===== src/rtl/reg_xfer_ctrl.sv =====
`default_nettype none
// +----------------------------------------------------------------------------+
// | Module      : reg_xfer_ctrl                                                |
// | Description : Register-to-register block copy controller. Copies len words |
// |               from a register file starting at src to a region starting at |
// |               dst, one word at a time (read, then write). Addresses wrap   |
// |               mod 32. Keeps a mod-256 checksum of the words copied.        |
// | Ports       : clk, rst (async, active-low)                                 |
// |               start/abort/src/dst/len  - transfer control and parameters   |
// |               busy/done/checksum       - transfer status                   |
// |               fr_raddr/fr_rdata        - register-file read port           |
// |               fr_we/fr_waddr/fr_wdata  - register-file write port          |
// | Revision    : 1.0 - initial release                                        |
// +----------------------------------------------------------------------------+
module reg_xfer_ctrl (
  input  logic       clk,
  input  logic       rst,
  input  logic       start,
  input  logic       abort,
  input  logic [4:0] src,
  input  logic [4:0] dst,
  input  logic [5:0] len,
  output logic       busy,
  output logic       done,
  output logic [7:0] checksum,
  output logic [4:0] fr_raddr,
  input  logic [7:0] fr_rdata,
  output logic       fr_we,
  output logic [4:0] fr_waddr,
  output logic [7:0] fr_wdata
);

  localparam logic [1:0] S_IDLE = 2'd0;
  localparam logic [1:0] S_RD   = 2'd1;
  localparam logic [1:0] S_WR   = 2'd2;
  localparam logic [1:0] S_FIN  = 2'd3;

  logic [1:0] state_q,    state_d;
  logic [4:0] cur_src_q,  cur_src_d;
  logic [4:0] cur_dst_q,  cur_dst_d;
  logic [5:0] rem_q,      rem_d;
  logic [7:0] buffer_q,   buffer_d;
  logic [7:0] checksum_q, checksum_d;

  // State and datapath registers
  always_ff @(posedge clk or negedge rst) begin
    if (!rst) begin
      state_q    <= S_IDLE;
      cur_src_q  <= 5'd0;
      cur_dst_q  <= 5'd0;
      rem_q      <= 6'd0;
      buffer_q   <= 8'd0;
      checksum_q <= 8'd0;
    end else begin
      state_q    <= state_d;
      cur_src_q  <= cur_src_d;
      cur_dst_q  <= cur_dst_d;
      rem_q      <= rem_d;
      buffer_q   <= buffer_d;
      checksum_q <= checksum_d;
    end
  end

  // Next-state and datapath update
  always_comb begin
    state_d    = state_q;
    cur_src_d  = cur_src_q;
    cur_dst_d  = cur_dst_q;
    rem_d      = rem_q;
    buffer_d   = buffer_q;
    checksum_d = checksum_q;
    case (state_q)
      S_IDLE: begin
        // abort has no effect here; start alone decides
        if (start) begin
          checksum_d = 8'd0;
          if (len != 6'd0) begin
            cur_src_d = src;
            cur_dst_d = dst;
            rem_d     = len;
            state_d   = S_RD;
          end else begin
            state_d   = S_FIN;
          end
        end
      end
      S_RD: begin
        if (abort) begin
          state_d = S_IDLE;
        end else begin
          buffer_d = fr_rdata;
          state_d  = S_WR;
        end
      end
      S_WR: begin
        // An aborted write is not counted: checksum covers completed words only
        if (abort) begin
          state_d = S_IDLE;
        end else begin
          checksum_d = checksum_q + buffer_q;
          cur_src_d  = cur_src_q + 5'd1;
          cur_dst_d  = cur_dst_q + 5'd1;
          rem_d      = rem_q - 6'd1;
          state_d    = (rem_q == 6'd1) ? S_FIN : S_RD;
        end
      end
      default: begin
        state_d = S_IDLE;
      end
    endcase
  end

  // Outputs
  always_comb begin
    busy     = (state_q == S_RD) || (state_q == S_WR);
    done     = (state_q == S_FIN);
    // abort gates the write combinationally in the same cycle
    fr_we    = (state_q == S_WR) && !abort;
    fr_raddr = cur_src_q;
    fr_waddr = cur_dst_q;
    fr_wdata = buffer_q;
    checksum = checksum_q;
  end

endmodule
`default_nettype wire

===== config.mk =====
export PLATFORM = ihp-sg13g2
export DESIGN_NAME = reg_xfer_ctrl
export DESIGN_NICKNAME = d
export VERILOG_FILES = /design/src/rtl/reg_xfer_ctrl.sv
export SDC_FILE = /design/constraint.sdc
export NUM_CORES = 1
export LEC_CHECK = 0
export BUFFER_PORTS_ARGS = -buffer_cell sg13g2_buf_4
export CAP_MARGIN = 40
export CELL_PAD_IN_SITES_DETAIL_PLACEMENT = 1
export CELL_PAD_IN_SITES_GLOBAL_PLACEMENT = 1
export CORE_MARGIN = 22
export CORE_UTILIZATION = 41
export DETAILED_ROUTE_END_ITERATION = 10
export GPL_TIMING_DRIVEN = 0
export PLACE_DENSITY_LB_ADDON = 0.25
export SYNTH_ARGS = -nofsm -noshare
export SYNTH_HDL_FRONTEND = slang
export SYNTH_SLANG_ARGS = --single-unit

===== constraint.sdc =====
create_clock -name clk -period 1.5 [get_ports clk]
set_input_delay 0.075 -clock clk [delete_from_list [all_inputs] [get_ports clk]]
set_output_delay 0.075 -clock clk [all_outputs]
set_load 0.02 [all_outputs]

===== ihp-sg13g2_excerpts/config.mk =====
# Excerpt of ihp-sg13g2/config.mk
# A value set with ?= is a default, which the design's own settings replace.
export DONT_USE_CELLS += \
sg13g2_lgcp_1 \
sg13g2_sighold \
sg13g2_slgcp_1 \
sg13g2_dfrbp_2
export IO_PLACER_V ?= Metal2
export IO_PLACER_H ?= Metal3
export CORE_MARGIN ?= 17.5
export PLACE_DENSITY ?= 0.65
export MIN_ROUTING_LAYER    ?= Metal2
export MAX_ROUTING_LAYER    ?= Metal5

===== ihp-sg13g2_excerpts/tech.lef =====
# Excerpt of ihp-sg13g2/lef/sg13g2_tech.lef
LAYER Metal2
  TYPE ROUTING ;
  DIRECTION VERTICAL ;
  PITCH 0.48 ;
  WIDTH 0.20 ;
END Metal2
LAYER Metal3
  TYPE ROUTING ;
  DIRECTION HORIZONTAL ;
  PITCH 0.42 ;
  WIDTH 0.20 ;
END Metal3
LAYER Metal4
  TYPE ROUTING ;
  DIRECTION VERTICAL ;
  PITCH 0.48 ;
  WIDTH 0.20 ;
END Metal4
LAYER Metal5
  TYPE ROUTING ;
  DIRECTION HORIZONTAL ;
  PITCH 0.42 ;
  WIDTH 0.20 ;
END Metal5
# Excerpt of ihp-sg13g2/lef/sg13g2_stdcell.lef
SITE CoreSite
  CLASS CORE ;
  SIZE 0.48 BY 3.78 ;
END CoreSite

===== ihp-sg13g2_excerpts/setRC.tcl =====
# Excerpt of ihp-sg13g2/setRC.tcl
# kohm/um and pF/um, for estimates until the routed wires are extracted.
set_layer_rc -layer Metal2 -resistance 2.53519E-03 -capacitance 1.69121E-04
set_layer_rc -layer Metal3 -resistance 1.54329E-03 -capacitance 1.82832E-04
set_layer_rc -layer Metal4 -resistance 6.31424E-04 -capacitance 1.66454E-04
set_layer_rc -layer Metal5 -resistance 6.84051E-04 -capacitance 8.57431E-05
set_wire_rc -signal -resistance 2.07259E-03 -capacitance 1.73072E-04
set_wire_rc -clock -resistance 2.48603E-03 -capacitance 1.44812E-04

===== ihp-sg13g2_excerpts/cells.lib =====
/* An excerpt, not the whole library; the values are those that the flow read. Cells: for some kinds
   of gate, the type with the most total area after synthesis (run 1). It also covers part of the
   worst setup path after synthesis (run 1). Delay tables are given for some arcs of that path, cut
   to the rows and columns near its slews and loads. Of an arc's conditions, only those that set its
   delay on the path are kept. Everything else is left out. */
/* ihp-sg13g2/lib/sg13g2_stdcell_typ_1p20V_25C.lib */
library (sg13g2_stdcell_typ_1p20V_25C) {
  delay_model : table_lookup;
  capacitive_load_unit (1,pf);
  leakage_power_unit : "1pW";
  time_unit : "1ns";
  voltage_unit : "1V";
  nom_temperature : 25;
  nom_voltage : 1.2;
  operating_conditions (sg13g2_stdcell_typ_1p20V_25C) {
    process : 1;
    temperature : 25;
    voltage : 1.2;
  }
  lu_table_template (TIMING_DELAY_7x7ds1) {
    variable_1 : input_net_transition;
    variable_2 : total_output_net_capacitance;
  }
  cell (sg13g2_a21oi_1) {
    area : 9.072;
    cell_leakage_power : 114.477;
    pin (Y) {
      direction : "output";
      function : "!((A1*A2)+B1)";
    }
    pin (A1) {
      direction : "input";
      capacitance : 0.00301392;
    }
    pin (A2) {
      direction : "input";
      capacitance : 0.00304949;
    }
    pin (B1) {
      direction : "input";
      capacitance : 0.00287829;
    }
  }
  cell (sg13g2_a221oi_1) {
    area : 14.5152;
    pin (Y) {
      direction : "output";
      function : "!((A1*A2)+(B1*B2)+C1)";
      timing () {
        related_pin : "A2";
        timing_sense : negative_unate;
        timing_type : combinational;
        when : "(A1 * B1 * !B2 * !C1)";
        cell_rise (TIMING_DELAY_7x7ds1) {
          index_1 ("0.0186, 0.0966");
          index_2 ("0.001, 0.0234");
          values ( \
            "0.118621, 0.318279", \
            "0.148888, 0.349803" \
          );
        }
      }
    }
    pin (A1) {
      direction : "input";
      capacitance : 0.00296655;
    }
    pin (A2) {
      direction : "input";
      capacitance : 0.00300247;
    }
    pin (B1) {
      direction : "input";
      capacitance : 0.00292453;
    }
    pin (B2) {
      direction : "input";
      capacitance : 0.00302059;
    }
    pin (C1) {
      direction : "input";
      capacitance : 0.0028559;
    }
  }
  cell (sg13g2_dfrbpq_1) {
    area : 48.9888;
    cell_leakage_power : 510.516;
    pin (Q) {
      direction : "output";
      function : "IQ";
      timing () {
        related_pin : "CLK";
        timing_sense : non_unate;
        timing_type : rising_edge;
        cell_rise (TIMING_DELAY_7x7ds1) {
          index_1 ("0.0186, 0.0966, 0.174");
          index_2 ("0.001, 0.0234, 0.039");
          values ( \
            "0.156312, 0.221556, 0.264872", \
            "0.193883, 0.259702, 0.303134", \
            "0.219552, 0.28525, 0.328671" \
          );
        }
      }
    }
    pin (CLK) {
      direction : "input";
      capacitance : 0.00276968;
    }
    pin (D) {
      direction : "input";
      capacitance : 0.00141962;
    }
    pin (RESET_B) {
      direction : "input";
      capacitance : 0.00508666;
    }
    ff (IQ,IQN) {
      clear : "RESET_B'";
      clocked_on : "CLK";
      next_state : "D";
    }
  }
  cell (sg13g2_nand2_1) {
    area : 7.2576;
    cell_leakage_power : 81.2456;
    pin (Y) {
      direction : "output";
      function : "!(A*B)";
    }
    pin (A) {
      direction : "input";
      capacitance : 0.00288593;
    }
    pin (B) {
      direction : "input";
      capacitance : 0.00297812;
    }
  }
  cell (sg13g2_o21ai_1) {
    area : 9.072;
    cell_leakage_power : 126.64;
    pin (Y) {
      direction : "output";
      function : "!((A1+A2)*B1)";
      timing () {
        related_pin : "A1";
        timing_sense : negative_unate;
        timing_type : combinational;
        cell_fall (TIMING_DELAY_7x7ds1) {
          index_1 ("0.174, 0.3294");
          index_2 ("0.001, 0.0234");
          values ( \
            "0.089886, 0.206298", \
            "0.11147, 0.254549" \
          );
        }
      }
    }
    pin (A1) {
      direction : "input";
      capacitance : 0.00337155;
    }
    pin (A2) {
      direction : "input";
      capacitance : 0.0033406;
    }
    pin (B1) {
      direction : "input";
      capacitance : 0.00320963;
    }
  }
  cell (sg13g2_xor2_1) {
    area : 14.5152;
    pin (X) {
      direction : "output";
      function : "(A^B)";
      timing () {
        related_pin : "B";
        timing_sense : positive_unate;
        timing_type : combinational;
        when : "!A";
        cell_fall (TIMING_DELAY_7x7ds1) {
          index_1 ("0.0186, 0.0966");
          index_2 ("0.001, 0.0234");
          values ( \
            "0.0809645, 0.141876", \
            "0.112178, 0.174534" \
          );
        }
      }
    }
    pin (A) {
      direction : "input";
      capacitance : 0.00574527;
    }
    pin (B) {
      direction : "input";
      capacitance : 0.00513561;
    }
  }
}

Word-level counts from Yosys, hierarchy flattened
Cells that the tools add are included.

storage, ports and cells
  bits in writable memories = 0
  memory bits (read-only) = 0
  bits in latches = 0
  output and inout port bits = 29
  word-level logic and storage cells = 48
  memories = 0
  bits in registers = 34

operators by class
  shifts and indexed selects = 0
  order comparisons = 0
  multiply operators = 0
  bitwise logic cells = 1
  add/subtract/negate cells = 4
  muxes and demuxes = 21
  reduce and logical (&&, ||, !) cells = 9
  div/mod/pow operators = 0
  eq/ne operators = 7

operators by type and width
  operator                                             count
  2-to-1 mux 5 bit                                     6
  one-hot mux 5 bit (2 select lines)                   2
  2-to-1 mux 6 bit                                     3
  2-to-1 mux 8 bit                                     2
  one-hot mux 8 bit (2 select lines)                   1
  one-hot mux 6 bit (2 select lines)                   1
  adder 5 x 1 -> 5 bit, second input constant          2
  2-to-1 mux 2 bit                                     5
  adder 8 bit                                          1
  equality test 6 x 1 -> 1 bit, second input constant  1
  inequality test 2 bit, second input constant         3
  one-hot mux 2 bit (3 select lines)                   1
  nonzero test 6 bit                                   1
  subtractor 6 x 1 -> 6 bit, second input constant     1
  equality test 2 bit, second input constant           2
  AND reduction 4 bit                                  1
  AND reduction 3 bit                                  1
  equality test 2 x 1 -> 1 bit, second input constant  1
  zero test 2 bit                                      1
  AND reduction 2 bit                                  1
  nonzero test 2 bit                                   1
  logical AND 1 bit                                    1
  zero test 1 bit                                      1
  logical OR 1 bit                                     1
  inverter 1 bit                                       1

Longest topological paths before layout
Gate-level depths: netlist (run 1).

  word-level depth = 4
  gate-level depth with buffers = 7

Worst setup path before layout (run 1)
OpenSTA, ideal clock, no wires.

  path kind = flip-flop to flip-flop
  start point = reg buffer_q[0] (netlist: fr_wdata[0])
  end point = reg checksum_q[5] (netlist: checksum[5])
  clock period less this slack = 1228 ps
  arrival = 1100 ps
  stages on the path, launching flop included = 8
  path slack = 272 ps
  required time = 1373 ps
  library setup time = 127 ps
  cells stage by stage = dfrbpq_1 -> a21oi_1 -> a221oi_1 -> o21ai_1 -> a21o_1 -> xor2_1 -> nand3b_1 -> o21ai_1

on the way
  cells in the longest elaborated chain, start to end = 3

ends and longest elaborated chain
  item                                line  text
  from (decl)                         42    logic [7:0] buffer_q, buffer_d;
  from (signal assigned)              59    buffer_q <= buffer_d;
  adder 8 bit                         100   checksum_d = checksum_q + buffer_q;
  2-to-1 mux 8 bit                    97    if (abort) begin
  one-hot mux 8 bit (2 select lines)  72    case (state_q)
  to (signal assigned)                60    checksum_q <= checksum_d;
  to (decl)                           43    logic [7:0] checksum_q, checksum_d;

Every way passes these cells. The select of a mux whose other input is x is not followed.
A chain may end at the register's enable or synchronous reset.

Worst setup path in the final report (run 1)
  start point = reg checksum_q[0] (netlist: checksum[0])
  end point = reg checksum_q[5] (netlist: checksum[5])

on the way
  cells in the longest elaborated chain, start to end = 3

ends and longest elaborated chain
  item                                line
  adder 8 bit                         100
  2-to-1 mux 8 bit                    97
  one-hot mux 8 bit (2 select lines)  72

Every way passes these cells. The select of a mux whose other input is x is not followed.

Cells and area after synthesis (run 1), for the excerpt's cell types
instances and area
  cell type                      count  area of all instances (sq um)
  dfrbpq_1                       34     1665.6
  o21ai_1                        32     290.3
  a21oi_1                        25     226.8
  nand2_1                        23     166.9
  a221oi_1                       2      29.0
  xor2_1                         1      14.5
  types not in the excerpt (24)  120    1215.3
  all cells                      237    3608.5

Worst setup path after synthesis (run 1), arc by arc
OpenSTA, ideal clock, no wires.

launch
  path kind = flip-flop to flip-flop
  launch clock arrival = 0.0000 ns

arcs
  cell type  timing arc  transitions   input transition (ns)  fanout  output load (pF)  cell delay (ns)
  dfrbpq_1   CLK to Q    rise to rise  0.0000                 6       0.0357            0.2465
  a21oi_1    A2 to Y     rise to fall  0.1523                 2       0.0058            0.1101
  a221oi_1   A2 to Y     fall to rise  0.0753                 2       0.0086            0.2084
  o21ai_1    A1 to Y     rise to fall  0.1765                 3       0.0109            0.1419
  a21o_1     A1 to X     fall to fall  0.0982                 2       0.0081            0.1427
  xor2_1     B to X      fall to fall  0.0426                 2       0.0052            0.1020
  nand3b_1   A_N to Y    fall to fall  0.0681                 1       0.0031            0.1092
  o21ai_1    B1 to Y     fall to rise  0.0568                 1       0.0014            0.0395

at the end point
  arrival = 1.1004 ns
  required time = 1.3728 ns
  path slack = 0.2723 ns

==> results of run 1 <==
registers in the layout, indices dropped and copies added (netlist names):
| signal | cells |
|---|---|
| checksum | 8 |
| fr_waddr | 5 |
| fr_wdata | 8 |
| rem_q | 6 |
| state_q | 2 |
| fr_raddr | 5 |
power by group:
group	switching [mW]	internal, mW	total, mW
sequential	0.225	1.57	1.79
clock	0.235	0.232	0.467
combinational	0.492	0.469	0.961
cell usage in the layout (no fill, tap or decap), drive strengths merged, types with 3 or more instances in the layout:
cell type,Yosys,final
mux2,8,8
o21ai,32,32
nand3b,9,9
nor2,13,13
nand3,13,13
dfrbpq,34,34
a22oi,8,8
a21oi,26,26
a21o,6,6
nand4,4,4
and3,3,3
xnor2,4,4
buf,11,92
inv,14,20
nand2b,7,7
nor4,4,4
nor3,5,5
and2,4,4
nand2,23,23
worst max-delay path: stages (launching register included):
cell	delay, ps
sg13g2_dfrbpq_1	250
sg13g2_a21oi_1	110
sg13g2_a221oi_1	240
sg13g2_o21ai_1	190
sg13g2_a21o_1	170
sg13g2_xor2_1	110
sg13g2_nand3b_1	130
sg13g2_o21ai_1	60
cell usage after synthesis (3+ instances only):
cell type / n / area (µm²)
sg13g2_a21o_1: 6 / 76.2
sg13g2_a21oi_1: 25 / 227
sg13g2_a22oi_1: 8 / 86.8
sg13g2_and2_1: 4 / 36.3
sg13g2_and3_1: 3 / 38.1
sg13g2_buf_1: 9 / 65.3
sg13g2_dfrbpq_1: 34 / 1670
sg13g2_inv_1: 14 / 76.2
sg13g2_mux2_1: 8 / 145
sg13g2_nand2_1: 23 / 167
sg13g2_nand2b_1: 6 / 54.4
sg13g2_nand3_1: 13 / 118
sg13g2_nand3b_1: 9 / 114
sg13g2_nand4_1: 4 / 43.5
sg13g2_nor2_1: 13 / 94.3
sg13g2_nor3_1: 5 / 45.4
sg13g2_nor4_1: 4 / 43.5
sg13g2_o21ai_1: 32 / 290
sg13g2_xnor2_1: 4 / 58.1
worst paths after layout:
kind / from / endpoint / slack (ps) / cells after the start
max in group asynchronous: rst / fr_waddr[0] / 950 / 3
hold reg to reg: fr_waddr[2] / fr_waddr[2] / 310 / 2
min in group asynchronous: rst / fr_waddr[4] / 240 / 2
hold / removal: len[0] / rem_q[0] / 20 / 3
setup / recovery: checksum[0] / checksum[5] / 100 / 7
setup reg to reg: checksum[0] / checksum[5] / 100 / 7
metrics by stage:
stage / std cells / area (µm²) / setup TNS (ps) / util [%] / total power [mW]
finish: 325 / 4730 / 0 / 55.7 / 3.22
global route: 325 / 4730 / 0 / 55.7 / 3.38
CTS: 324 / 4700 / 0 / 55.4 / 3.23
detailed placement: 309 / 4540 / -147 / 53.4 / 2.77
global placement: 293 / 4420 / 0 / 52.1 / 2.69
floorplan: 237 / 3610 / 0 / - / 2.26
layer usage:
| metal | track usage [%] | vias to the layer above | wire length (µm) |
|---|---|---|---|
| Metal1 | - | 1037 | - |
| Metal2 | 18.2 | 939 | 5190 |
| Metal3 | 10.7 | 47 | 4170 |
| Metal4 | 0 | 4 | 191 |
| Metal5 | 0 | - | 12 |
area by class of cell:
class,instances,area [µm²],share of cell area [%]
flip-flops and latches,34,1670,35.2
plain buffers,11,88.9,1.88
multi-input cells,178,1780,37.6
repair buffers,73,960,20.3
clock buffers,9,131,2.76
clock inverters,6,32.7,0.690
inverters,14,76.2,1.61
cells by family (layout without fill, tap and decap cells):
logic type                Yosys count  in the layout  share of synthesized area [%]
DFF                                34             34                           46.2
xor gates and xnor gates            5              5                           2.01
muxes                               8              8                           4.02
AOI/OAI and AO/OA                  74             74                           20.1
buffers and inverters              25            113                           4.58
and+or+nand+nor                    91             91                           23.2
timing repair:
action,in CTS,in global routing
hold buffers,0,1
pin swaps,0,1
gates resized for setup,1,5
endpoints found under the hold margin,0,1
setup endpoints to repair,8,15
cloned,0,0
==> report_table.html, run 1 <==
<table>
<tr><th>Metric</th><th>Value</th></tr>
<tr><th colspan="2">Yosys</th></tr>
<tr><td>FF+latch count, synth</td><td>34</td></tr>
<tr><td>Fraction of the yosys area taken by sequential cells</td><td>46.2%</td></tr>
<tr><td>Average size of a mapped cell</td><td>15.2 µm²</td></tr>
<tr><td>Netlist Area Pre-Place</td><td>3610 µm²</td></tr>
<tr><td>Gate count of the mapped netlist</td><td>237</td></tr>
<tr><td>Warnings, synthesis</td><td>1</td></tr>
<tr><td>Most common flop cell mapped by yosys</td><td>sg13g2_dfrbpq_1</td></tr>
<tr><td>Number of different library cells in the post-synthesis netlist</td><td>30</td></tr>
<tr><td>Post-Synthesis Net Count</td><td>265</td></tr>
<tr><th colspan="2">CTS</th></tr>
<tr><td>Depth of the CTS H-tree</td><td>3</td></tr>
<tr><td>Clk buf depth</td><td>2</td></tr>
<tr><td>CTS sink count</td><td>34</td></tr>
<tr><td>Clock transition time at the flip-flop clock pins of the worst setup and hold paths</td><td>40 ps</td></tr>
<tr><td>Insertion delay of the later-clocked pin in the worst-skew pair</td><td>220 ps</td></tr>
<tr><td>Number of buffers inserted to repair setup after CTS</td><td>0</td></tr>
<tr><td>Clock root buffer</td><td>sg13g2_buf_4</td></tr>
<tr><td>CTS tree</td><td>built</td></tr>
<tr><td>Total CTS buffers</td><td>9</td></tr>
<tr><th colspan="2">Timing</th></tr>
<tr><td>Setup slack after layout</td><td>101 ps</td></tr>
<tr><td>Final-layout worst hold slack</td><td>16.8 ps</td></tr>
<tr><td>Worst setup skew after layout</td><td>3.77 ps</td></tr>
<tr><td>Final-report hold violation count</td><td>0</td></tr>
<tr><td>Final min period</td><td>1400 ps</td></tr>
<tr><td>Max-slew violations</td><td>0</td></tr>
<tr><td>Pins over their fanout limit</td><td>0</td></tr>
<tr><td>Transition time at the pin with the least slew margin</td><td>268 ps</td></tr>
<tr><td>Unrepaired setup endpoints after global routing</td><td>false</td></tr>
<tr><td>Max Fclk</td><td>715 MHz</td></tr>
<tr><td>Total of endpoints with negative setup slack in the final report</td><td>0</td></tr>
<tr><td>Slew margin rel.</td><td>89.3%</td></tr>
<tr><td>Fin crit share</td><td>93.3%</td></tr>
<tr><th colspan="2">Finish</th></tr>
<tr><td>Fill cells</td><td>586</td></tr>
<tr><td>Fraction of final layout cells with drive strength greater than 1</td><td>23.4%</td></tr>
<tr><td>Antenna diodes</td><td>0</td></tr>
<tr><td>Growth of design area from synthesis to finish</td><td>31.1%</td></tr>
<tr><td>Net total in the final layout</td><td>349</td></tr>
<tr><th colspan="2">GRT</th></tr>
<tr><td>Pin count of the biggest net entering global routing</td><td>9</td></tr>
<tr><td>Number of global-route vias before repair</td><td>2172</td></tr>
<tr><td>Grt total ovfl</td><td>0</td></tr>
<tr><td>Antenna violations before repair</td><td>0</td></tr>
<tr><td>Total routing resource utilization after global routing</td><td>6.98%</td></tr>
<tr><td>Global-route wire length before repair</td><td>14800 µm</td></tr>
<tr><th colspan="2">Placed design</th></tr>
<tr><td>RD Place Congestion</td><td>0.509</td></tr>
<tr><td>Count of port buffers added during placement</td><td>56</td></tr>
<tr><td>HPWL after detailed placement</td><td>7550 µm</td></tr>
<tr><td>Pre-CTS WS</td><td>-44.3 ps</td></tr>
<tr><th colspan="2">Floorplan</th></tr>
<tr><td>Number of cell rows</td><td>24</td></tr>
<tr><td>Total core area</td><td>8490 µm²</td></tr>
<tr><td>DIE HEIGHT</td><td>138 µm</td></tr>
<tr><td>Die area</td><td>19000 µm²</td></tr>
<tr><td>Boundary pin count</td><td>57</td></tr>
<tr><td>Width of the chip</td><td>138 µm</td></tr>
<tr><td>Initial core utilization</td><td>42.5%</td></tr>
<tr><td>Total number of tap cells</td><td>0</td></tr>
<tr><th colspan="2">Drt</th></tr>
<tr><td>Routed via count</td><td>2027</td></tr>
<tr><td>Overall routed net length</td><td>9560 µm</td></tr>
<tr><td>Number of remaining DRC errors</td><td>0</td></tr>
<tr><td>Remaining antenna violation count after routing</td><td>0</td></tr>
<tr><td>Wirelength per Cell</td><td>29.4 µm</td></tr>
<tr><td>Number of detailed-route iterations in the first pass</td><td>5</td></tr>
<tr><td>Number of vias per cell after detailed routing</td><td>6.24</td></tr>
<tr><td>Number of design-rule violations left by the first detailed-router iteration</td><td>95</td></tr>
<tr><th colspan="2">Worst hold path</th></tr>
<tr><td>Hold WC Path Type</td><td>in -&gt; reg</td></tr>
<tr><th colspan="2">Setup path</th></tr>
<tr><td>Critical path class</td><td>reg -&gt; reg</td></tr>
<tr><td>Kind of end point of the critical path</td><td>register</td></tr>
<tr><td>Worst EP arrival</td><td>1490 ps</td></tr>
<tr><td>Maximum fanout encountered on the critical timing path</td><td>6</td></tr>
<tr><td>Crit path launch type</td><td>register</td></tr>
<tr><td>Critical path data required time</td><td>1590 ps</td></tr>
<tr><th colspan="2">Job</th></tr>
<tr><td>Total of max-cap violations</td><td>0</td></tr>
<tr><th colspan="2">Pwr</th></tr>
<tr><td>Peak supply drop</td><td>8.31 mV</td></tr>
<tr><td>Cell leakage power</td><td>235 nW</td></tr>
<tr><td>Power density relative to cell area</td><td>680 nW/µm²</td></tr>
<tr><th colspan="2">Run status</th></tr>
<tr><td>Status</td><td>finished clean</td></tr>
</table>
No activity file was read; power rests on OpenSTA's default activity.
==> run 2: changes to the inputs <==
- ABC_AREA: default -> 1
- CORE_UTILIZATION: 41 -> 40
==> run 2 against run 1 <==
- maximum frequency up 1.6%
- power down 2.2%
- register-to-register slack better by 20 ps
- combinational power down 0.6%
- worst setup slack better by 22 ps
- largest cell class is now flip-flops and latches
- critical path depth up 6
- sequential cell count unchanged
==> report_table.html, run 2 <==
<table>
<tr><th>Metric</th><th>Value</th></tr>
<tr><th colspan="2">Run status</th></tr>
<tr><td>Status</td><td>finished clean</td></tr>
<tr><th colspan="2">Setup path</th></tr>
<tr><td>Max stage delay cell, worst path</td><td>sg13g2_dfrbpq_2</td></tr>
<tr><td>Kind of end point of the critical path</td><td>register</td></tr>
<tr><td>Worst EP arrival</td><td>1480 ps</td></tr>
<tr><td>Crit path launch type</td><td>register</td></tr>
<tr><td>Critical path data required time</td><td>1600 ps</td></tr>
<tr><td>Reg-to-Reg Start</td><td>state_q[1]</td></tr>
<tr><td>Startpoint of the most critical setup path</td><td>state_q[1]</td></tr>
<tr><td>Longest individual stage delay on the worst path</td><td>210 ps</td></tr>
<tr><td>Critical path class</td><td>reg -&gt; reg</td></tr>
<tr><td>Maximum fanout encountered on the critical timing path</td><td>8</td></tr>
<tr><td>Cell-by-cell trace of the critical path</td><td>inv_1, nor2_2, inv_4, nor2_2, buf_8, a21oi_2, buf_8, nor2_2, inv_2, buf_8, a21oi_2, nand3b_1, o21ai_1</td></tr>
<tr><th colspan="2">CTS</th></tr>
<tr><td>Depth of the CTS H-tree</td><td>3</td></tr>
<tr><td>Insertion delay of the later-clocked pin in the worst-skew pair</td><td>230 ps</td></tr>
<tr><td>Clk buf depth</td><td>2</td></tr>
<tr><td>Total CTS buffers</td><td>9</td></tr>
<tr><td>Clock transition time at the flip-flop clock pins of the worst setup and hold paths</td><td>40 ps</td></tr>
<tr><td>CTS tree</td><td>built</td></tr>
<tr><td>CTS sink count</td><td>34</td></tr>
<tr><td>Clock root buffer</td><td>sg13g2_buf_4</td></tr>
<tr><th colspan="2">Finish</th></tr>
<tr><td>Commonest non-fill, non-tap cell in the layout</td><td>sg13g2_buf_4</td></tr>
<tr><td>Fill cells</td><td>548</td></tr>
<tr><td>Net total in the final layout</td><td>332</td></tr>
<tr><td>Growth of design area from synthesis to finish</td><td>38.0%</td></tr>
<tr><td>Fraction of final layout cells with drive strength greater than 1</td><td>27.6%</td></tr>
<tr><td>Post-layout util</td><td>57.5%</td></tr>
<tr><td>Antenna diodes</td><td>0</td></tr>
<tr><td>Final std cells w/o fill</td><td>308</td></tr>
<tr><td>Commonest cells after routing, fill and taps aside</td><td>66 x sg13g2_buf_4, 49 x sg13g2_nand2_1, 32 x sg13g2_dfrbpq_1, 25 x sg13g2_o21ai_1, 24 x sg13g2_buf_1</td></tr>
<tr><th colspan="2">Floorplan</th></tr>
<tr><td>Number of cell rows</td><td>23</td></tr>
<tr><td>Boundary pin count</td><td>57</td></tr>
<tr><td>Die area</td><td>18000 µm²</td></tr>
<tr><td>DIE HEIGHT</td><td>134 µm</td></tr>
<tr><td>Initial core utilization</td><td>41.7%</td></tr>
<tr><td>Total number of tap cells</td><td>0</td></tr>
<tr><td>Total core area</td><td>7800 µm²</td></tr>
<tr><td>Width of the chip</td><td>134 µm</td></tr>
<tr><th colspan="2">Drt</th></tr>
<tr><td>Remaining antenna violation count after routing</td><td>0</td></tr>
<tr><td>Number of design-rule violations left by the first detailed-router iteration</td><td>92</td></tr>
<tr><td>Number of remaining DRC errors</td><td>0</td></tr>
<tr><td>Routed via count</td><td>1684</td></tr>
<tr><td>Overall routed net length</td><td>7920 µm</td></tr>
<tr><td>Number of detailed-route iterations in the first pass</td><td>4</td></tr>
<tr><td>Wirelength per Cell</td><td>25.7 µm</td></tr>
<tr><td>Number of vias per cell after detailed routing</td><td>5.47</td></tr>
<tr><th colspan="2">Yosys</th></tr>
<tr><td>Gate count of the mapped netlist</td><td>213</td></tr>
<tr><td>FF+latch count, synth</td><td>34</td></tr>
<tr><td>Average size of a mapped cell</td><td>15.3 µm²</td></tr>
<tr><td>Area fraction of the dominant cell type after synthesis</td><td>51.2%</td></tr>
<tr><td>Leading cell types by count after synthesis</td><td>52 x sg13g2_nand2_1, 34 x sg13g2_dfrbpq_1, 25 x sg13g2_o21ai_1</td></tr>
<tr><td>Fraction of the yosys area taken by sequential cells</td><td>51.2%</td></tr>
<tr><td>Synth top area cells</td><td>sg13g2_dfrbpq_1 51%, sg13g2_nand2_1 12%, sg13g2_o21ai_1 7.0%, sg13g2_nor2_1 4.7%, sg13g2_a21oi_1 4.5%</td></tr>
<tr><td>Netlist Area Pre-Place</td><td>3250 µm²</td></tr>
<tr><td>Post-synthesis cell type with the largest combined area</td><td>sg13g2_dfrbpq_1</td></tr>
<tr><td>Post-Synthesis Net Count</td><td>241</td></tr>
<tr><td>Most common cell in the synthesized netlist</td><td>sg13g2_nand2_1</td></tr>
<tr><td>Number of different library cells in the post-synthesis netlist</td><td>25</td></tr>
<tr><td>Warnings, synthesis</td><td>1</td></tr>
<tr><td>Most common flop cell mapped by yosys</td><td>sg13g2_dfrbpq_1</td></tr>
<tr><th colspan="2">Pwr</th></tr>
<tr><td>Power density relative to cell area</td><td>702 nW/µm²</td></tr>
<tr><td>Sequential share of power</td><td>55.1%</td></tr>
<tr><td>Int Power</td><td>2.26 mW</td></tr>
<tr><td>Logic gate share of total power</td><td>30.3%</td></tr>
<tr><td>Cell leakage power</td><td>207 nW</td></tr>
<tr><td>Switching Power</td><td>0.885 mW</td></tr>
<tr><td>Clock power frac</td><td>14.6%</td></tr>
<tr><td>Net Sw Frac</td><td>28.1%</td></tr>
<tr><td>Peak supply drop</td><td>6.45 mV</td></tr>
<tr><th colspan="2">Placed design</th></tr>
<tr><td>Post-placement cell count</td><td>282</td></tr>
<tr><td>HPWL after detailed placement</td><td>6320 µm</td></tr>
<tr><td>Count of port buffers added during placement</td><td>56</td></tr>
<tr><td>RD Place Congestion</td><td>0.507</td></tr>
<tr><th colspan="2">GRT</th></tr>
<tr><td>Gr busiest metal</td><td>Metal2</td></tr>
<tr><td>Metal4 capacity usage during global routing</td><td>0%</td></tr>
<tr><td>Global routing Metal3 resource utilization</td><td>9.67%</td></tr>
<tr><td>Total routing resource utilization after global routing</td><td>6.30%</td></tr>
<tr><td>Number of global-route vias before repair</td><td>1858</td></tr>
<tr><td>Antenna violations before repair</td><td>0</td></tr>
<tr><td>Pin count of the biggest net entering global routing</td><td>9</td></tr>
<tr><td>Global routing Metal2 resource utilization</td><td>16.4%</td></tr>
<tr><td>Grt total ovfl</td><td>0</td></tr>
<tr><td>Global-route wire length before repair</td><td>12200 µm</td></tr>
<tr><th colspan="2">Timing</th></tr>
<tr><td>Slew margin rel.</td><td>90.3%</td></tr>
<tr><td>Worst setup skew after layout</td><td>2.94 ps</td></tr>
<tr><td>Total of endpoints with negative setup slack in the final report</td><td>0</td></tr>
<tr><td>Final min period</td><td>1380 ps</td></tr>
<tr><td>Fin crit share</td><td>91.8%</td></tr>
<tr><td>Final-report hold violation count</td><td>0</td></tr>
<tr><td>Max-slew violations</td><td>0</td></tr>
<tr><td>Pins over their fanout limit</td><td>0</td></tr>
<tr><td>Max Fclk</td><td>726 MHz</td></tr>
<tr><td>Transition time at the pin with the least slew margin</td><td>243 ps</td></tr>
<tr><th colspan="2">Worst hold path</th></tr>
<tr><td>Hold WC Path Type</td><td>in -&gt; async</td></tr>
<tr><th colspan="2">Job</th></tr>
<tr><td>Total of max-cap violations</td><td>0</td></tr>
</table>
run 2: cell types whose count changed after synthesis, moves of 7 or more:
cell             previous run  this run
sg13g2_nor2_1              13        21
sg13g2_o21ai_1             32        25
sg13g2_a21oi_1             25        16
sg13g2_nand2_1             23        52
sg13g2_nand3b_1             9         2
sg13g2_nand3_1             13         3
run 2: layout make-up:
| type | instances | area (µm²) | area share, % |
|---|---|---|---|
| multi-input combinational | 157 | 1470 | 32.8 |
| clock inverter | 6 | 32.7 | 0.728 |
| inverter | 17 | 99.8 | 2.22 |
| clock buffer | 9 | 131 | 2.91 |
| buffer | 5 | 38.1 | 0.849 |
| timing repair buffer | 80 | 1040 | 23.3 |
| sequential | 34 | 1670 | 37.2 |
run 2: routing by layer:
layer	wire (µm)	vias to the layer above
Metal4	66	0
Metal3	3350	12
Metal2	4500	749
Metal5	0	-
Metal1	-	923
run 2: timing repair:
item                       4_1_cts  5_1_grt
hold buffers                     0        0
setup buffers                    4        7
resized for setup               10        9
setup endpoints to repair       16       17
pin swaps                        3        7
run 2: path summary, 6_finish.rpt:
path / to / slack (ps) / depth (start not counted)
worst min register to register: checksum[0] / 310 / 2
max in group asynchronous: checksum[7] / 920 / 3
worst min-delay path: rem_q[3] / 30 / 1
worst max-delay path: rem_q[3] / 120 / 13
worst max register to register: rem_q[3] / 120 / 13
min in group clk: fr_raddr[0] / 30 / 3
run 2: kinds of logic after synthesis:
kind of cell    count (synthesis)  share of synthesized area, %
compound gates                 49                          14.4
xor+xnor                        7                          3.13
buf+inv                        22                          4.13
flops                          34                          51.2
mux                             8                          4.46
simple gates                   93                          22.7
run 2: through the flow:
step | power, mW | setup WS, ps | hold WS, ps | area [µm²] | setup TNS [ps]
after floorplan | 2.19 | 227 | 172 | 3250 | 0
after global placement | 2.60 | -18.4 | 252 | 4060 | -25.0
after detailed placement | 2.66 | -353 | 260 | 4160 | -4580
after CTS | 3.14 | 15.3 | 16.6 | 4390 | 0
after global routing | 3.32 | -3.14 | 8.65 | 4490 | -3.14
final | 3.15 | 123 | 27.6 | 4490 | 0
run 2: worst max-delay path: cells and delay by family (launching register included):
family	cells	cell delay (ps)
AOI/OAI and AO/OA	3	190
buffers and inverters	6	490
DFF	1	210
and+or+nand+nor	4	370
run 2: power by group through the flow:
| stage | clock (mW) | combinational [mW] | sequential (mW) |
|---|---|---|---|
| 3_3_place_gp | 0 | 0.868 | 1.73 |
| 6_report | 0.459 | 0.955 | 1.73 |
| 2_1_floorplan | 0 | 0.376 | 1.82 |
| 3_5_place_dp | 0 | 0.915 | 1.74 |
| 4_1_cts | 0.471 | 0.937 | 1.73 |
| 5_1_grt | 0.505 | 1.05 | 1.76 |
==> run 3: changes to the inputs <==
- CORE_UTILIZATION: 40 -> 41
- CTS_BUF_LIST: default -> sg13g2_buf_4
==> run 3 against run 2 <==
- clock power up 2%
- via count up 3.7%
- global-route usage up 0.15 points
- largest cell class unchanged
- worst setup slack better by 9.1 ps
- largest power group unchanged
- critical path depth unchanged
- non-clock buffer count up 1
- sequential share of layout area about the same
- final area up 0.12%
- die area down 1.6%
- power about the same
- sequential cell count unchanged
- utilization up 0.69 points
==> report_table.html, run 3 (synthesis gave the netlist of run 2 again) <==
<table>
<tr><th>Metric</th><th>Value</th></tr>
<tr><th colspan="2">Worst hold path</th></tr>
<tr><td>WHS Endpoint</td><td>fr_raddr[1]</td></tr>
<tr><td>Hold Crit Start</td><td>src[1]</td></tr>
<tr><td>Hold-critical path depth</td><td>3</td></tr>
<tr><td>Hold WC Path Type</td><td>in -&gt; reg</td></tr>
<tr><th colspan="2">GRT</th></tr>
<tr><td>Grt total ovfl</td><td>0</td></tr>
<tr><td>Antenna violations before repair</td><td>0</td></tr>
<tr><td>Number of global-route vias before repair</td><td>1852</td></tr>
<tr><td>Global-route wire length before repair</td><td>12400 µm</td></tr>
<tr><td>Total routing resource utilization after global routing</td><td>6.45%</td></tr>
<tr><td>Pin count of the biggest net entering global routing</td><td>9</td></tr>
<tr><th colspan="2">Setup path</th></tr>
<tr><td>Cell depth of the worst flop-to-flop path</td><td>13</td></tr>
<tr><td>R2r endpoint</td><td>rem_q[3]</td></tr>
<tr><td>Worst EP arrival</td><td>1470 ps</td></tr>
<tr><td>Most common cell on crit path</td><td>sg13g2_nor2_2</td></tr>
<tr><td>Cell-by-cell trace of the critical path</td><td>inv_1, nor2_2, inv_4, nor2_2, buf_8, a21oi_2, buf_8, nor2_2, inv_2, buf_4, a21oi_2, nand3b_1, o21ai_1</td></tr>
<tr><td>Reg-to-Reg Start</td><td>state_q[1]</td></tr>
<tr><td>FF-to-FF setup slack</td><td>130 ps</td></tr>
<tr><td>Critical path class</td><td>reg -&gt; reg</td></tr>
<tr><td>Crit path launch type</td><td>register</td></tr>
<tr><td>Startpoint of the most critical setup path</td><td>state_q[1]</td></tr>
<tr><td>Kind of end point of the critical path</td><td>register</td></tr>
<tr><td>Maximum fanout encountered on the critical timing path</td><td>8</td></tr>
<tr><td>Critical path data required time</td><td>1610 ps</td></tr>
<tr><td>Max stage delay cell, worst path</td><td>sg13g2_dfrbpq_2</td></tr>
<tr><td>Longest individual stage delay on the worst path</td><td>200 ps</td></tr>
<tr><th colspan="2">Timing</th></tr>
<tr><td>Total of endpoints with negative setup slack in the final report</td><td>0</td></tr>
<tr><td>Worst setup skew after layout</td><td>4.86 ps</td></tr>
<tr><td>Max Fclk</td><td>731 MHz</td></tr>
<tr><td>Final-layout worst hold slack</td><td>17.5 ps</td></tr>
<tr><td>Final-report hold violation count</td><td>0</td></tr>
<tr><td>Max-slew violations</td><td>0</td></tr>
<tr><td>Final min period</td><td>1370 ps</td></tr>
<tr><td>Slew margin rel.</td><td>89.7%</td></tr>
<tr><td>Transition time at the pin with the least slew margin</td><td>259 ps</td></tr>
<tr><td>Pins over their fanout limit</td><td>0</td></tr>
<tr><td>Unrepaired setup endpoints after global routing</td><td>false</td></tr>
<tr><td>Fin crit share</td><td>91.2%</td></tr>
<tr><td>Setup slack after layout</td><td>132 ps</td></tr>
<tr><th colspan="2">Finish</th></tr>
<tr><td>Fraction of final layout cells with drive strength greater than 1</td><td>27.8%</td></tr>
<tr><td>Net total in the final layout</td><td>333</td></tr>
<tr><td>Antenna diodes</td><td>0</td></tr>
<tr><td>Fill cells</td><td>537</td></tr>
<tr><td>Commonest cells after routing, fill and taps aside</td><td>66 x sg13g2_buf_4, 49 x sg13g2_nand2_1, 32 x sg13g2_dfrbpq_1, 25 x sg13g2_o21ai_1, 24 x sg13g2_buf_1</td></tr>
<tr><td>Commonest non-fill, non-tap cell in the layout</td><td>sg13g2_buf_4</td></tr>
<tr><td>Growth of design area from synthesis to finish</td><td>38.2%</td></tr>
<tr><th colspan="2">Placed design</th></tr>
<tr><td>Pre-CTS WS</td><td>-311 ps</td></tr>
<tr><td>RD Place Congestion</td><td>0.517</td></tr>
<tr><td>Count of port buffers added during placement</td><td>56</td></tr>
<tr><td>HPWL after detailed placement</td><td>6230 µm</td></tr>
<tr><th colspan="2">Pwr</th></tr>
<tr><td>Cell leakage power</td><td>201 nW</td></tr>
<tr><td>Peak supply drop</td><td>7.84 mV</td></tr>
<tr><td>Power density relative to cell area</td><td>701 nW/µm²</td></tr>
<tr><th colspan="2">CTS</th></tr>
<tr><td>Total CTS buffers</td><td>9</td></tr>
<tr><td>Clock transition time at the flip-flop clock pins of the worst setup and hold paths</td><td>40 ps</td></tr>
<tr><td>Insertion delay of the later-clocked pin in the worst-skew pair</td><td>230 ps</td></tr>
<tr><td>Depth of the CTS H-tree</td><td>3</td></tr>
<tr><td>CTS sink count</td><td>34</td></tr>
<tr><td>CTS tree</td><td>built</td></tr>
<tr><td>Clock root buffer</td><td>sg13g2_buf_4</td></tr>
<tr><td>Clk buf depth</td><td>2</td></tr>
<tr><th colspan="2">Drt</th></tr>
<tr><td>Routed via count</td><td>1747</td></tr>
<tr><td>Number of vias per cell after detailed routing</td><td>5.65</td></tr>
<tr><td>Number of detailed-route iterations in the first pass</td><td>4</td></tr>
<tr><td>Remaining antenna violation count after routing</td><td>0</td></tr>
<tr><td>Wirelength per Cell</td><td>25.9 µm</td></tr>
<tr><td>Number of remaining DRC errors</td><td>0</td></tr>
<tr><td>Overall routed net length</td><td>8010 µm</td></tr>
<tr><td>Number of design-rule violations left by the first detailed-router iteration</td><td>92</td></tr>
<tr><th colspan="2">Floorplan</th></tr>
<tr><td>Boundary pin count</td><td>57</td></tr>
<tr><td>Initial core utilization</td><td>42.1%</td></tr>
<tr><td>Width of the chip</td><td>133 µm</td></tr>
<tr><td>Die area</td><td>17700 µm²</td></tr>
<tr><td>DIE HEIGHT</td><td>133 µm</td></tr>
<tr><td>Total number of tap cells</td><td>0</td></tr>
<tr><td>Total core area</td><td>7720 µm²</td></tr>
<tr><td>Number of cell rows</td><td>23</td></tr>
<tr><th colspan="2">Job</th></tr>
<tr><td>Total of max-cap violations</td><td>0</td></tr>
<tr><th colspan="2">Run status</th></tr>
<tr><td>Status</td><td>finished clean</td></tr>
</table>
run 3: cell count changes in the layout (fill, tap and decap cells not counted), sizes merged:
cell	previous run	this run
dlygate4sd3	0	1
run 3: how the worst max path moves through the flow:
| stage | endpoint | slack, ps | cells after the start |
|---|---|---|---|
| 2_1_floorplan | checksum[7] | 230 | 15 |
| 3_3_place_gp | rem_q[3] | -20 | 10 |
| 3_5_place_dp | rem_q[3] | -310 | 13 |
| 4_1_cts | fr_raddr[4] | 3 | 13 |
| 5_1_grt | checksum[7] | 10 | 15 |
| 6_report | rem_q[3] | 130 | 13 |
run 3: timing repair:
item,4_1_cts,5_1_grt
endpoints found under the setup margin,16,16
hold buffers,0,1
setup buffers,2,9
pin swaps,2,5
hold endpoints to repair,0,1
gates resized for setup,7,11
run 3: through the flow:
| step | power (mW) | setup TNS [ps] | cells | util (%) | area, µm² |
|---|---|---|---|---|---|
| after floorplan | 2.19 | 0 | 213 | - | 3250 |
| after global placement | 2.60 | -27.5 | 269 | 52.6 | 4060 |
| after detailed placement | 2.66 | -3820 | 282 | 53.9 | 4160 |
| after CTS | 3.14 | 0 | 299 | 56.5 | 4360 |
| after global routing | 3.32 | 0 | 309 | 58.2 | 4490 |
| final | 3.15 | 0 | 309 | 58.2 | 4490 |
run 3: layout make-up:
type | count | area [µm²] | area share [%]
Buffer | 5 | 38.1 | 0.848
Timing Repair Buffer | 81 | 1050 | 23.3
Multi-Input combinational cell | 157 | 1480 | 32.9
Sequential cell | 34 | 1670 | 37.2
Clock buffer | 9 | 131 | 2.91
Inverter | 17 | 99.8 | 2.22
Clock inverter | 6 | 32.7 | 0.727
run 3: per-layer routing:
metal,GRT usage (%),routed length (µm),up-vias
Metal5,0,0,-
Metal3,10.0,3530,4
Metal4,0,13,0
Metal1,-,-,920
Metal2,16.6,4470,823
run 3: worst max-delay path, delay by kind of cell, from the launching register on:
kind / cells / cell delay [ps]
AND/OR/NAND/NOR: 4 / 370
buffers and inverters: 6 / 480
flip-flops: 1 / 200
AO/OA/AOI/OAI: 3 / 190
run 3: where the power goes:
group          internal, mW  total, mW  switching, mW
Combinational         0.454      0.946          0.491
Clock                 0.232      0.468          0.236
Sequential             1.57       1.74          0.164
